[src/rtl/muldiv_unit.sv]
// Iterative multiply/divide engine with HI/LO registers.
// Shift-add multiply, restoring divide, one bit per cycle plus a sign-fix cycle.
module muldiv_unit #(
  parameter int WIDTH = 32,
  parameter int CNT_W = $clog2(WIDTH) + 1
) (
  input  logic             clk,
  input  logic             rst,
  input  logic             start,
  input  logic [1:0]       op,
  input  logic [WIDTH-1:0] a,
  input  logic [WIDTH-1:0] b,
  input  logic             mthi,
  input  logic             mtlo,
  input  logic [WIDTH-1:0] wdata,
  output logic [WIDTH-1:0] hi,
  output logic [WIDTH-1:0] lo,
  output logic             busy,
  output logic             done
);

  typedef enum logic [1:0] {
    IDLE,
    CALC,
    FIX
  } state_t;

  localparam int W2 = 2 * WIDTH;

  state_t           state_q;
  state_t           state_d;
  logic [CNT_W-1:0] cnt_q;
  logic             is_div_q;
  logic             pneg_q;
  logic             rneg_q;
  logic [WIDTH-1:0] opnd_q;
  logic [W2-1:0]    acc_q;
  logic [WIDTH-1:0] hi_q;
  logic [WIDTH-1:0] lo_q;
  logic             done_q;

  logic             is_signed;
  logic             is_div;
  logic             a_neg;
  logic             b_neg;
  logic [WIDTH-1:0] amag;
  logic [WIDTH-1:0] bmag;
  logic             dz;
  logic             last;

  assign is_signed = ~op[0];
  assign is_div    = op[1];
  assign a_neg     = is_signed & a[WIDTH-1];
  assign b_neg     = is_signed & b[WIDTH-1];
  assign amag      = a_neg ? (WIDTH'(0) - a) : a;
  assign bmag      = b_neg ? (WIDTH'(0) - b) : b;
  assign dz        = is_div & (b == '0);
  assign last      = (cnt_q == CNT_W'(WIDTH - 1));

  // Multiply step: acc = {partial product, remaining multiplier}
  logic [WIDTH:0]   mul_sum;
  logic [W2-1:0]    mul_next;

  assign mul_sum  = {1'b0, acc_q[W2-1:WIDTH]}
                  + (acc_q[0] ? {1'b0, opnd_q} : '0);
  assign mul_next = {mul_sum, acc_q[WIDTH-1:1]};

  // Divide step: acc = {partial remainder, dividend/quotient bits}
  logic [WIDTH:0]   div_shift;
  logic [WIDTH:0]   div_trial;
  logic             div_ok;
  logic [WIDTH-1:0] div_rem;
  logic [W2-1:0]    div_next;

  assign div_shift = {acc_q[W2-1:WIDTH], acc_q[WIDTH-1]};
  assign div_trial = div_shift - {1'b0, opnd_q};
  assign div_ok    = ~div_trial[WIDTH];
  assign div_rem   = div_ok ? div_trial[WIDTH-1:0]
                            : div_shift[WIDTH-1:0];
  assign div_next  = {div_rem, acc_q[WIDTH-2:0], div_ok};

  logic [W2-1:0]    prod;
  logic [WIDTH-1:0] quo;
  logic [WIDTH-1:0] rem;
  logic [WIDTH-1:0] fix_hi;
  logic [WIDTH-1:0] fix_lo;

  assign prod   = pneg_q ? (W2'(0) - acc_q) : acc_q;
  assign quo    = pneg_q ? (WIDTH'(0) - acc_q[WIDTH-1:0])
                         : acc_q[WIDTH-1:0];
  assign rem    = rneg_q ? (WIDTH'(0) - acc_q[W2-1:WIDTH])
                         : acc_q[W2-1:WIDTH];
  assign fix_hi = is_div_q ? rem : prod[W2-1:WIDTH];
  assign fix_lo = is_div_q ? quo : prod[WIDTH-1:0];

  always_comb begin
    state_d = state_q;
    unique case (state_q)
      IDLE: if (start) state_d = dz ? FIX : CALC;
      CALC: if (last) state_d = FIX;
      FIX:  state_d = IDLE;
      default: state_d = IDLE;
    endcase
  end

  always_ff @(posedge clk) begin
    if (rst) begin
      state_q  <= IDLE;
      cnt_q    <= '0;
      is_div_q <= 1'b0;
      pneg_q   <= 1'b0;
      rneg_q   <= 1'b0;
      opnd_q   <= '0;
      acc_q    <= '0;
      hi_q     <= '0;
      lo_q     <= '0;
      done_q   <= 1'b0;
    end else begin
      state_q <= state_d;
      done_q  <= 1'b0;
      unique case (state_q)
        IDLE: begin
          if (start) begin
            cnt_q    <= '0;
            is_div_q <= is_div;
            opnd_q   <= is_div ? bmag : amag;
            pneg_q   <= (a_neg ^ b_neg) & ~dz;
            rneg_q   <= a_neg & is_div & ~dz;
            // Divide by zero parks the final answer in acc for FIX
            acc_q    <= dz ? {a, {WIDTH{1'b1}}}
                           : {{WIDTH{1'b0}}, is_div ? amag : bmag};
          end else begin
            if (mthi) hi_q <= wdata;
            if (mtlo) lo_q <= wdata;
          end
        end
        CALC: begin
          cnt_q <= cnt_q + 1'b1;
          acc_q <= is_div_q ? div_next : mul_next;
        end
        FIX: begin
          hi_q   <= fix_hi;
          lo_q   <= fix_lo;
          done_q <= 1'b1;
        end
        default: ;
      endcase
    end
  end

  assign hi   = hi_q;
  assign lo   = lo_q;
  assign busy = (state_q != IDLE);
  assign done = done_q;

endmodule

[config.mk]
export PLATFORM = ihp-sg13g2
export DESIGN_NAME = muldiv_unit
export DESIGN_NICKNAME = d
export VERILOG_FILES = /design/src/rtl/muldiv_unit.sv
export SDC_FILE = /design/constraint.sdc
export NUM_CORES = 1
export LEC_CHECK = 0
export ABC_AREA = 1
export BUFFER_PORTS_ARGS = -buffer_cell sg13g2_buf_2
export CAP_MARGIN = 20
export CELL_PAD_IN_SITES_DETAIL_PLACEMENT = 1
export CELL_PAD_IN_SITES_GLOBAL_PLACEMENT = 2
export CORE_UTILIZATION = 40
export CTS_CLUSTER_DIAMETER = 30
export DETAILED_ROUTE_END_ITERATION = 6
export PLACE_DENSITY_LB_ADDON = 0.1
export SETUP_SLACK_MARGIN = 0.2
export SLEW_MARGIN = 10
export SYNTH_ARGS = -nofsm -noshare
export SYNTH_HDL_FRONTEND = slang
export SYNTH_SLANG_ARGS = --single-unit
[constraint.sdc]
create_clock -name clk -period 11.4 [get_ports clk]
set_clock_uncertainty 0.15 [all_clocks]
set_input_delay 1.14 -clock clk [delete_from_list [all_inputs] [get_ports clk]]
set_output_delay 1.14 -clock clk [all_outputs]
set_load 0.05 [all_outputs]
==> results of run 1 <==
-- sequential cells by signal (all words and copies together) (netlist names) --
name      count
acc_q        64
hi           32
lo           32
opnd_q       32
cnt_q         6
state_q       2
done          1
is_div_q      1
pneg_q        1
rneg_q        1
-- through the flow --
| step | util, % | instance area (um^2) | std cells | setup WS [ps] | power [W] |
|---|---|---|---|---|---|
| 2_1_floorplan | - | 28210 | 2486 | 6984 | 0.001207 |
| 3_3_place_gp | 44.25 | 29480 | 2634 | 6214 | 0.001362 |
| 3_5_place_dp | 44.25 | 29480 | 2634 | 6100 | 0.001369 |
| 4_1_cts | 46.60 | 31050 | 2695 | 6439 | 0.002017 |
| 5_1_grt | 46.60 | 31050 | 2695 | 5846 | 0.002102 |
| 6_report | 46.60 | 31050 | 2695 | 6423 | 0.002024 |
-- metal layers --
| metal | global-route usage, % | vias to the layer above |
|---|---|---|
| Metal1 | - | 8469 |
| Metal2 | 31.37 | 8148 |
| Metal3 | 24.20 | 448 |
| Metal4 | 0.6699 | 8 |
| Metal5 | 0.02796 | - |
-- logic make-up after synthesis --
kind of cell | count (synthesis)
multiplexers | 1
AND/OR/NAND/NOR | 936
other | 1
buffers and inverters | 419
XOR/XNOR | 79
flip-flops | 172
AO/OA/AOI/OAI | 707
-- cell type report --
class	count	share of cell area [%]
clock buffers	49	4.844
clock inverters	12	0.2104
inverters	223	3.968
multi-input cells	1723	50.80
flip-flops and latches	172	27.14
tie cells	172	4.020
repair buffers	344	9.022
-- worst min path at each step --
stage                        start  endpoint  slack, ps  cells past startpoint
after floorplan           cnt_q[3]  cnt_q[3]        110                      2
after global placement    cnt_q[3]  cnt_q[3]        120                      2
after detailed placement  cnt_q[3]  cnt_q[3]        130                      2
after CTS                 cnt_q[3]  cnt_q[3]        140                      2
after global routing      cnt_q[3]  cnt_q[3]        150                      2
final                     cnt_q[3]  cnt_q[3]        140                      2
-- where the power goes --
| part | total (W) | internal, W | switching (W) |
|---|---|---|---|
| combinational | 0.000449 | 0.000134 | 0.000315 |
| clock | 0.000653 | 0.000421 | 0.000230 |
| sequential | 0.000922 | 0.000882 | 0.0000402 |
| total | 0.00202 | 0.00144 | 0.000585 |
-- synth_stat cells (all sizes together) --
cell type / n / area share, %
nand3: 179 / 6.0
nor2: 233 / 6.6
nor3: 53 / 1.8
xnor2: 55 / 3.0
nand3b: 41 / 1.9
nand2b: 53 / 1.8
nand4: 11 / 0.44
nand2: 313 / 8.6
o21ai: 296 / 10
a221oi: 45 / 2.4
and3: 1 / 0.047
buf: 196 / 5.7
tiehi: 1 / 0.027
inv: 223 / 4.6
a21o: 13 / 0.61
dfrbpq: 172 / 31
nor2b: 36 / 1.2
a21oi: 326 / 11
xor2: 24 / 1.3
or2: 2 / 0.067
nor4: 3 / 0.12
a22oi: 27 / 1.1
mux2: 1 / 0.067
and2: 11 / 0.37
-- worst reg2reg max path: cells and delay by family, from the launching register on --
family	cells	stage delay, ps
compound gates	4	470
buf+inv	3	750
flops	1	280
simple gates	36	3200
==> run_results.csv, run 1 <==
group,metric,value,unit
cells_and_area,syn2layout_area_growth,15.13,%
timing,drv_fanout,1,
setup_path,critPathMaxStageDelay,400,ps
cells_and_area,fin_nets,2788,
clocking,cts_max_path_buffers,3,
route,wl_metal2,44130,um
cells_and_area,multi_input_area,15770,um^2
cells_and_area,antenna_cells,0,
setup_path,reg2reg_setup_slack,6420,ps
die,start_util,40.48,%
route,wl_metal4,3695,um
synth,syn_area_per_cell,11.65,um^2
setup_path,critPathArrivalTime,5100,ps
die,pin_count,169,
cells_and_area,regArea,8426,um^2
power_and_ir_drop,max-vdd-ir-drop,1.937,mV
grt,grt_pass1_wl,135100,um
setup_path,cp-start-kind,"flip-flop",
route,drcViolationCount,0,
timing,finalMaxSlewViolations,0,
die,std_cell_rows,68,
timing,setup_violations,0,
setup_path,cpLargestDelayFamily,"simple AND/OR/NAND/NOR gates",
power_and_ir_drop,leakage,2079,nW
clocking,cts_made_buffers,49,
timing,final.setup.tns,0,ps
cells_and_area,layout_commonest_cell,"a21oi_1",
route,drt_iter0_markers,1135,
clocking,path_clk_slew,30,ps
clocking,cts_root_buffer,"buf_8",
placement,io_buffers,168,
timing,rsz0062_at_grt,"no",
route,routed_wl,93060,um
timing,worstMarginPinSlew,569.9,ps
cells_and_area,drive_gt1_share,9.981,%
setup_path,crit_end,"acc_q[40]",
route,antenna_left,0,
setup_path,timing.rr.end,"acc_q[40]",
placement,hpwlAfterDp,78600,um
synth,synthCells,2315,
setup_path,required,11520,ps
power_and_ir_drop,p_per_area,65.19,nW/um^2
outcome,status,"finished, violations left",
route,drt_first_pass_iters,4,
die,die_area,86820,um^2
route,wl_metal3,45140,um
clocking,tritoncts,"done",
synth,syn_area,26970,um^2
die,core,66620,um^2
route,via_per_inst,6.335,
placement,place.gp.congestion,0.5413,
synth,synthMuxAreaShare,0.06728,%
timing,final_hold_viol_count,0,
setup_path,crit_start,"acc_q[32]",
min_path,hp-class,"reg -> reg",
setup_path,cp-end-kind,"flip-flop",
die,die_width,294.7,um
die,tap-cell-count,0,
setup_path,cp.depth,43,
cells_and_area,final_cell_mix,"322 x a21oi_1, 297 x nand2_1, 296 x o21ai_1",
setup_path,cp.buffers_inverters,3,
synth,synth-xor-area-share,4.252,%
setup_path,crit_fanout,8,
clocking,cts_sinks,172,
route,num_vias,17070,
cells_and_area,num-fill-cells,5130,
grt,antenna_found_initial,0,
grt,grt_max_degree,17,
synth,yosysWarningCount,1,
synth,yosys.area_share.simple,29.04,%
clocking,cts_hold_buf,0,
clocking,cts_resized,0,
outcome,violations,"fanout limit",
die,die_h,294.7,um
route,dr.max_layer_used,"Metal5",
clocking,cts_setup_buffers,0,
synth,synth_compound_area_share,25.12,%
timing,slew_headroom,77.27,%
setup_path,critical_path_class,"reg -> reg",
setup_path,crit_slowest_cell,"nor2_1",
timing,fmax,0.2009,GHz
synth,synth_cell_types,35,
synth,synth_comb_area_leader,"simple AND/OR/NAND/NOR gates",
grt,first_global_vias,17630,
timing,period_share,43.66,%
synth,ys_ff_latch,172,
clocking,clk_latency,390,ps
timing,fin_crit,4977,ps
setup_path,reg2regPathDepth,43,
setup_path,r2r_start,"acc_q[32]",
grt,grt_overflow_total,0,
clocking,ctsHtreeMaxLevel,5,
timing,hold_slack,138.8,ps
grt,grt.total_usage,13.91,%
setup_path,crit_top_cell,"nand2_1",
route,wl_per_cell,34.53,um
synth,yosysSeqAreaShare,31.24,%
run,drv_cap,0,
(Power assumes the default switching activity.)
==> run 2: changes to the inputs <==
--- a/config.mk
+++ b/config.mk
@@ -10,7 +10,7 @@
 export CAP_MARGIN = 20
 export CELL_PAD_IN_SITES_DETAIL_PLACEMENT = 1
 export CELL_PAD_IN_SITES_GLOBAL_PLACEMENT = 2
-export CORE_UTILIZATION = 40
+export CORE_UTILIZATION = 33
 export CTS_CLUSTER_DIAMETER = 30
 export DETAILED_ROUTE_END_ITERATION = 6
 export PLACE_DENSITY_LB_ADDON = 0.1
==> constraint.sdc (replaced) <==
create_clock -name clk -period 4.2 [get_ports clk]
set_clock_uncertainty 0.15 [all_clocks]
set_input_delay 0.42 -clock clk [delete_from_list [all_inputs] [get_ports clk]]
set_output_delay 0.42 -clock clk [all_outputs]
set_load 0.05 [all_outputs]
==> run 2 against run 1 <==
The run ends with fanout limit, setup timing unresolved. Sequential share of layout area decreased by 4.2 points. Global-route usage decreased by 0.88 points. Register-to-register slack worse by 6900 ps. Flip-flop and latch count stayed put. Cell area rose by 18%. Utilization down 1.3 points. Non-clock buffer count rose by 537. Worst setup slack lost 6900 ps. Sequential power rose to 2.7 times the previous value. Clock-buffer cell count unchanged. Total power rose to 3.2 times the previous value. Highest routed layer unchanged.
==> run_results.csv, run 2 (same netlist as run 1, synthesis figures left out) <==
group,metric,value,unit
clocking,cts_max_path_buffers,3,
cells_and_area,num-fill-cells,6265,
min_path,hp-class,"reg -> reg",
setup_path,critPathArrivalTime,4720,ps
clocking,cts_sinks,172,
cells_and_area,top_register,"acc_q",
route,num_vias,19830,
grt,grt_overflow_total,0,
route,routed_wl,112100,um
setup_path,crit_fanout,4,
power_and_ir_drop,p_per_area,175.6,nW/um^2
route,via_per_inst,6.135,
setup_path,crit_start,"acc_q[32]",
setup_path,timing.rr.end,"acc_q[35]",
die,std_cell_rows,75,
setup_path,cp.depth,58,
clocking,path_clk_slew,20,ps
cells_and_area,fin_nets,3325,
die,die_area,103000,um^2
timing,setup_violations,27,
timing,fmax,0.2131,GHz
placement,hpwlAfterDp,85290,um
cells_and_area,largest_reg_flops,64,
setup_path,reg2reg_setup_slack,-490,ps
setup_path,r2r_start,"acc_q[32]",
setup_path,required,4230,ps
timing,worstMarginPinSlew,530.6,ps
power_and_ir_drop,leakage,2605,nW
route,wl_per_cell,34.69,um
grt,antenna_found_initial,0,
grt,grt_pass1_wl,148700,um
cells_and_area,antenna_cells,0,
setup_path,cpLargestDelayFamily,"buffers and inverters",
grt,first_global_vias,18670,
die,tap-cell-count,0,
die,die_width,320.9,um
clocking,cts_root_buffer,"buf_16",
outcome,violations,"fanout limit, setup timing",
grt,grt.total_usage,13.03,%
setup_path,cp.buffers_inverters,50,
cells_and_area,layout_commonest_cell,"buf_1",
setup_path,crit_slowest_cell,"dfrbpq_2",
run,drv_cap,0,
setup_path,critPathMaxStageDelay,220,ps
die,die_h,320.9,um
die,core,80970,um^2
cells_and_area,finish.utilization,45.35,%
route,antenna_left,0,
outcome,status,"finished, violations left",
timing,layout_setup_ws,-493.3,ps
setup_path,cp-start-kind,"flip-flop",
clocking,cts_hold_buf,0,
die,pin_count,169,
cells_and_area,drive_gt1_share,15.28,%
die,start_util,33.31,%
power_and_ir_drop,total_power,0.006448,W
clocking,clk_latency,300,ps
grt,grt_max_degree,17,
cells_and_area,syn2layout_area_growth,36.16,%
cells_and_area,final_cell_mix,"635 x buf_1, 296 x o21ai_1, 291 x a21oi_1",
placement,placedCellCount,2745,
route,drcViolationCount,0,
clocking,tritoncts,"done",
placement,post-place-ws,-279.4,ps
timing,rsz0062_at_grt,"yes",
timing,drv_fanout,1,
timing,period_share,111.7,%
setup_path,reg2regPathDepth,58,
setup_path,crit_end,"acc_q[35]",
setup_path,critical_path_class,"reg -> reg",
timing,final_hold_viol_count,0,
setup_path,cp-end-kind,"flip-flop",
timing,fin_crit,4693,ps
clocking,ctsHtreeMaxLevel,5,
timing,finalMaxSlewViolations,0,
clocking,cts_made_buffers,49,
cells_and_area,instances_no_fill,3232,
setup_path,crit_top_cell,"buf_1",
route,drt_iter0_markers,1385,
route,drt_first_pass_iters,5,
placement,place.gp.congestion,0.5144,
placement,io_buffers,168,
timing,slew_headroom,78.84,%
power_and_ir_drop,max-vdd-ir-drop,4.967,mV
timing,hold_slack,135.4,ps
run 2: changes by cell type in the layout (fill, tap and decap cells not counted), sizes merged:
cell	before	now
buf	393	930
run 2: how the worst min path moves through the flow:
stage / start / end / cells after the start
after floorplan: cnt_q[3] / cnt_q[3] / 2
after global placement: cnt_q[3] / cnt_q[3] / 2
after global routing: rst / opnd_q[29] / 2
final: cnt_q[3] / cnt_q[3] / 2
after detailed placement: cnt_q[3] / cnt_q[3] / 2
after CTS: rst / opnd_q[29] / 2
run 2: final cells by class:
class	instances	area (um^2)	share of cell area (%)
clock inverter	12	65.32	0.1779
timing repair buffer	881	7154	19.48
sequential	172	8430	22.96
multi-input combinational	1723	16350	44.52
inverter	223	1254	3.414
tie	172	1248	3.399
clock buffer	49	2223	6.053
run 2: layer usage:
| layer | wire [um] | global-route usage, % |
|---|---|---|
| Metal4 | 7213 | 1.099 |
| Metal2 | 56770 | 31.17 |
| Metal5 | 116 | 0 |
| Metal3 | 48010 | 20.87 |
run 2: repair_timing:
item,CTS,global route
pin swaps,15,64
gates resized for setup,38,186
endpoints found under the setup margin,78,105
setup buffers,147,279
run 2: where the power goes:
group | switching [W] | internal, W | total [W]
Combinational | 0.00100 | 0.000524 | 0.00153
Sequential | 0.000105 | 0.00240 | 0.00250
Clock | 0.000717 | 0.00170 | 0.00242
run 2: worst register-to-register path: cells and delay by family, from the launching register on:
family,cells,stage delay (ps)
buffers and inverters,50,3610
and+or+nand+nor,7,540
DFF,1,220
AOI/OAI and AO/OA,1,60
run 2: metrics by stage:
stage / area [um^2] / setup TNS (ps)
2_1_floorplan: 28210 / 0
3_3_place_gp: 30440 / -163.7
3_5_place_dp: 30440 / -11460
4_1_cts: 33940 / -47.01
5_1_grt: 36720 / -16770
6_report: 36720 / -5687
==> run 3: changes to the inputs <==
--- a/config.mk
+++ b/config.mk
@@ -15,6 +15,8 @@
 export DETAILED_ROUTE_END_ITERATION = 6
 export PLACE_DENSITY_LB_ADDON = 0.1
 export SETUP_SLACK_MARGIN = 0.2
+export SKIP_CTS_REPAIR_TIMING = 1
+export SKIP_LAST_GASP = 1
 export SLEW_MARGIN = 10
 export SYNTH_ARGS = -nofsm -noshare
 export SYNTH_HDL_FRONTEND = slang
==> run 3 against run 2 <==
The run still ends with fanout limit, setup timing unresolved. Flip-flop and latch count unchanged. Worst hold slack improved by 0.61 ps. Routed wire length decreased by 0.28%. Via count decreased by 0.12%. Worst setup slack improved by 48 ps. Cell area increased by 0.64%. Combinational power about the same. Sequential share of layout area decreased by 0.14 points. Non-clock buffer count increased by 13. Critical path depth decreased by 7. Clock-buffer cell count unchanged. Critical endpoint is now acc_q[3]. Largest cell class unchanged. Largest power group unchanged.
==> run_results.csv, run 3 (same netlist as run 1, synthesis figures left out) <==
group,metric,value,unit
setup_path,critPathMaxStageDelay,200,ps
setup_path,crit_slowest_cell,"xnor2_1",
grt,antenna_found_initial,0,
clocking,cts_root_buffer,"buf_16",
grt,first_global_vias,17970,
route,drt_first_pass_iters,5,
placement,place.gp.congestion,0.5144,
clocking,cts_sinks,172,
setup_path,cp-start-kind,"input port",
grt,grtUsagemetal2,29.86,%
run,drv_cap,0,
timing,hold_slack,136.0,ps
cells_and_area,syn2layout_area_growth,37.03,%
clocking,cts_made_buffers,49,
grt,grt_overflow_total,0,
placement,io_buffers,168,
grt,metal3_usage,20.63,%
die,tap-cell-count,0,
grt,grt_pass1_wl,143200,um
route,routed_wl,111800,um
grt,grt.total_usage,12.56,%
die,die_width,320.9,um
grt,grt.busiest_layer,"Metal2",
timing,final_hold_viol_count,0,
placement,hpwlAfterDp,85290,um
min_path,hp-class,"reg -> reg",
timing,final.setup.tns,-2030,ps
route,drt_iter0_markers,1393,
route,num_vias,19810,
clocking,clk_latency,310,ps
setup_path,crit_top_cell,"buf_1",
timing,period_share,110.6,%
timing,setup_violations,12,
clocking,ctsHtreeMaxLevel,5,
setup_path,required,4210,ps
die,std_cell_rows,75,
setup_path,critical_path_class,"in -> reg",
power_and_ir_drop,p_per_area,173.9,nW/um^2
die,core,80970,um^2
outcome,status,"finished, violations left",
route,wl_per_cell,34.45,um
timing,drv_fanout,1,
cells_and_area,fin_nets,3338,
setup_path,critPathArrivalTime,4650,ps
die,start_util,33.31,%
setup_path,cp-end-kind,"flip-flop",
cells_and_area,final_cell_mix,"676 x buf_1, 296 x o21ai_1, 293 x a21oi_1",
placement,placed_area,30440,um^2
cells_and_area,largest_reg_flops,64,
grt,grt_max_degree,17,
placement,placedCellCount,2745,
clocking,cts_max_path_buffers,3,
power_and_ir_drop,total_power,0.006427,W
power_and_ir_drop,leakage,2596,nW
cells_and_area,layout_commonest_cell,"buf_1",
cells_and_area,instances_no_fill,3245,
timing,fmax,0.2153,GHz
die,pin_count,169,
route,via_per_inst,6.103,
setup_path,cp.buffers_inverters,45,
power_and_ir_drop,max-vdd-ir-drop,4.666,mV
route,antenna_left,0,
timing,worstMarginPinSlew,530.3,ps
die,die_h,320.9,um
cells_and_area,top_register,"acc_q",
clocking,path_clk_slew,20,ps
cells_and_area,design_area,36960,um^2
outcome,violations,"fanout limit, setup timing",
timing,rsz0062_at_grt,"yes",
die,die_area,103000,um^2
timing,layout_setup_ws,-445.1,ps
timing,slew_headroom,78.85,%
route,drcViolationCount,0,
clocking,tritoncts,"done",
timing,fin_crit,4645,ps
setup_path,cpLargestDelayFamily,"buffers and inverters",
cells_and_area,antenna_cells,0,
cells_and_area,drive_gt1_share,14.45,%
timing,finalMaxSlewViolations,0,
setup_path,crit_fanout,2,
grt,grtUsagemetal4,0.6073,%
-- run 3: cell count changes in the layout (fill, tap and decap cells not counted), sizes merged --
cell,before,now
buf,930,943
-- run 3: per-layer routing --
layer / vias to the layer above / wire (um) / part of all wire [%]
Metal1: 9569 / - / -
Metal2: 9477 / 56760 / 51
Metal3: 755 / 48010 / 43
Metal4: 4 / 7015 / 6.3
Metal5: - / 12 / 0.011
-- run 3: final cells by class --
class                           instances  area, um^2
Clock buffer                           49        2223
Clock inverter                         12       65.32
Fill cell                            6259       44010
Inverter                              223        1288
Multi-Input combinational cell       1723       16330
Sequential cell                       172        8432
Tie cell                              172        1248
Timing Repair Buffer                  894        7368
-- run 3: worst paths after layout --
| check | startpoint | endpoint | slack [ps] | cells past startpoint |
|---|---|---|---|---|
| max reg2reg | acc_q[0] | lo[10] | -340 | 52 |
| min reg2reg | cnt_q[3] | cnt_q[3] | 140 | 2 |
| min | cnt_q[3] | cnt_q[3] | 140 | 2 |
| max | b[2] | acc_q[3] | -450 | 51 |
-- run 3: metrics by stage --
stage / util (%) / setup slack, ps
finish: 45.64 / -445.1
CTS: 40.42 / -146.5
global placement: 37.60 / -18.01
floorplan: - / 504.0
global route: 45.64 / -620.2
detailed placement: 37.60 / -279.4
-- run 3: worst min-delay path, stage by stage, from the launching register on --
cell      delay (ps)
dfrbpq_1         170
a21oi_1           40
nor3_1            40
-- run 3: power breakdown --
| group | internal (W) | switching (W) | total (W) |
|---|---|---|---|
| clock | 0.00170 | 0.000714 | 0.00242 |
| sequential | 0.00240 | 0.000104 | 0.00250 |
| combinational | 0.000516 | 0.000991 | 0.00151 |
| total | 0.00461 | 0.00181 | 0.00643 |
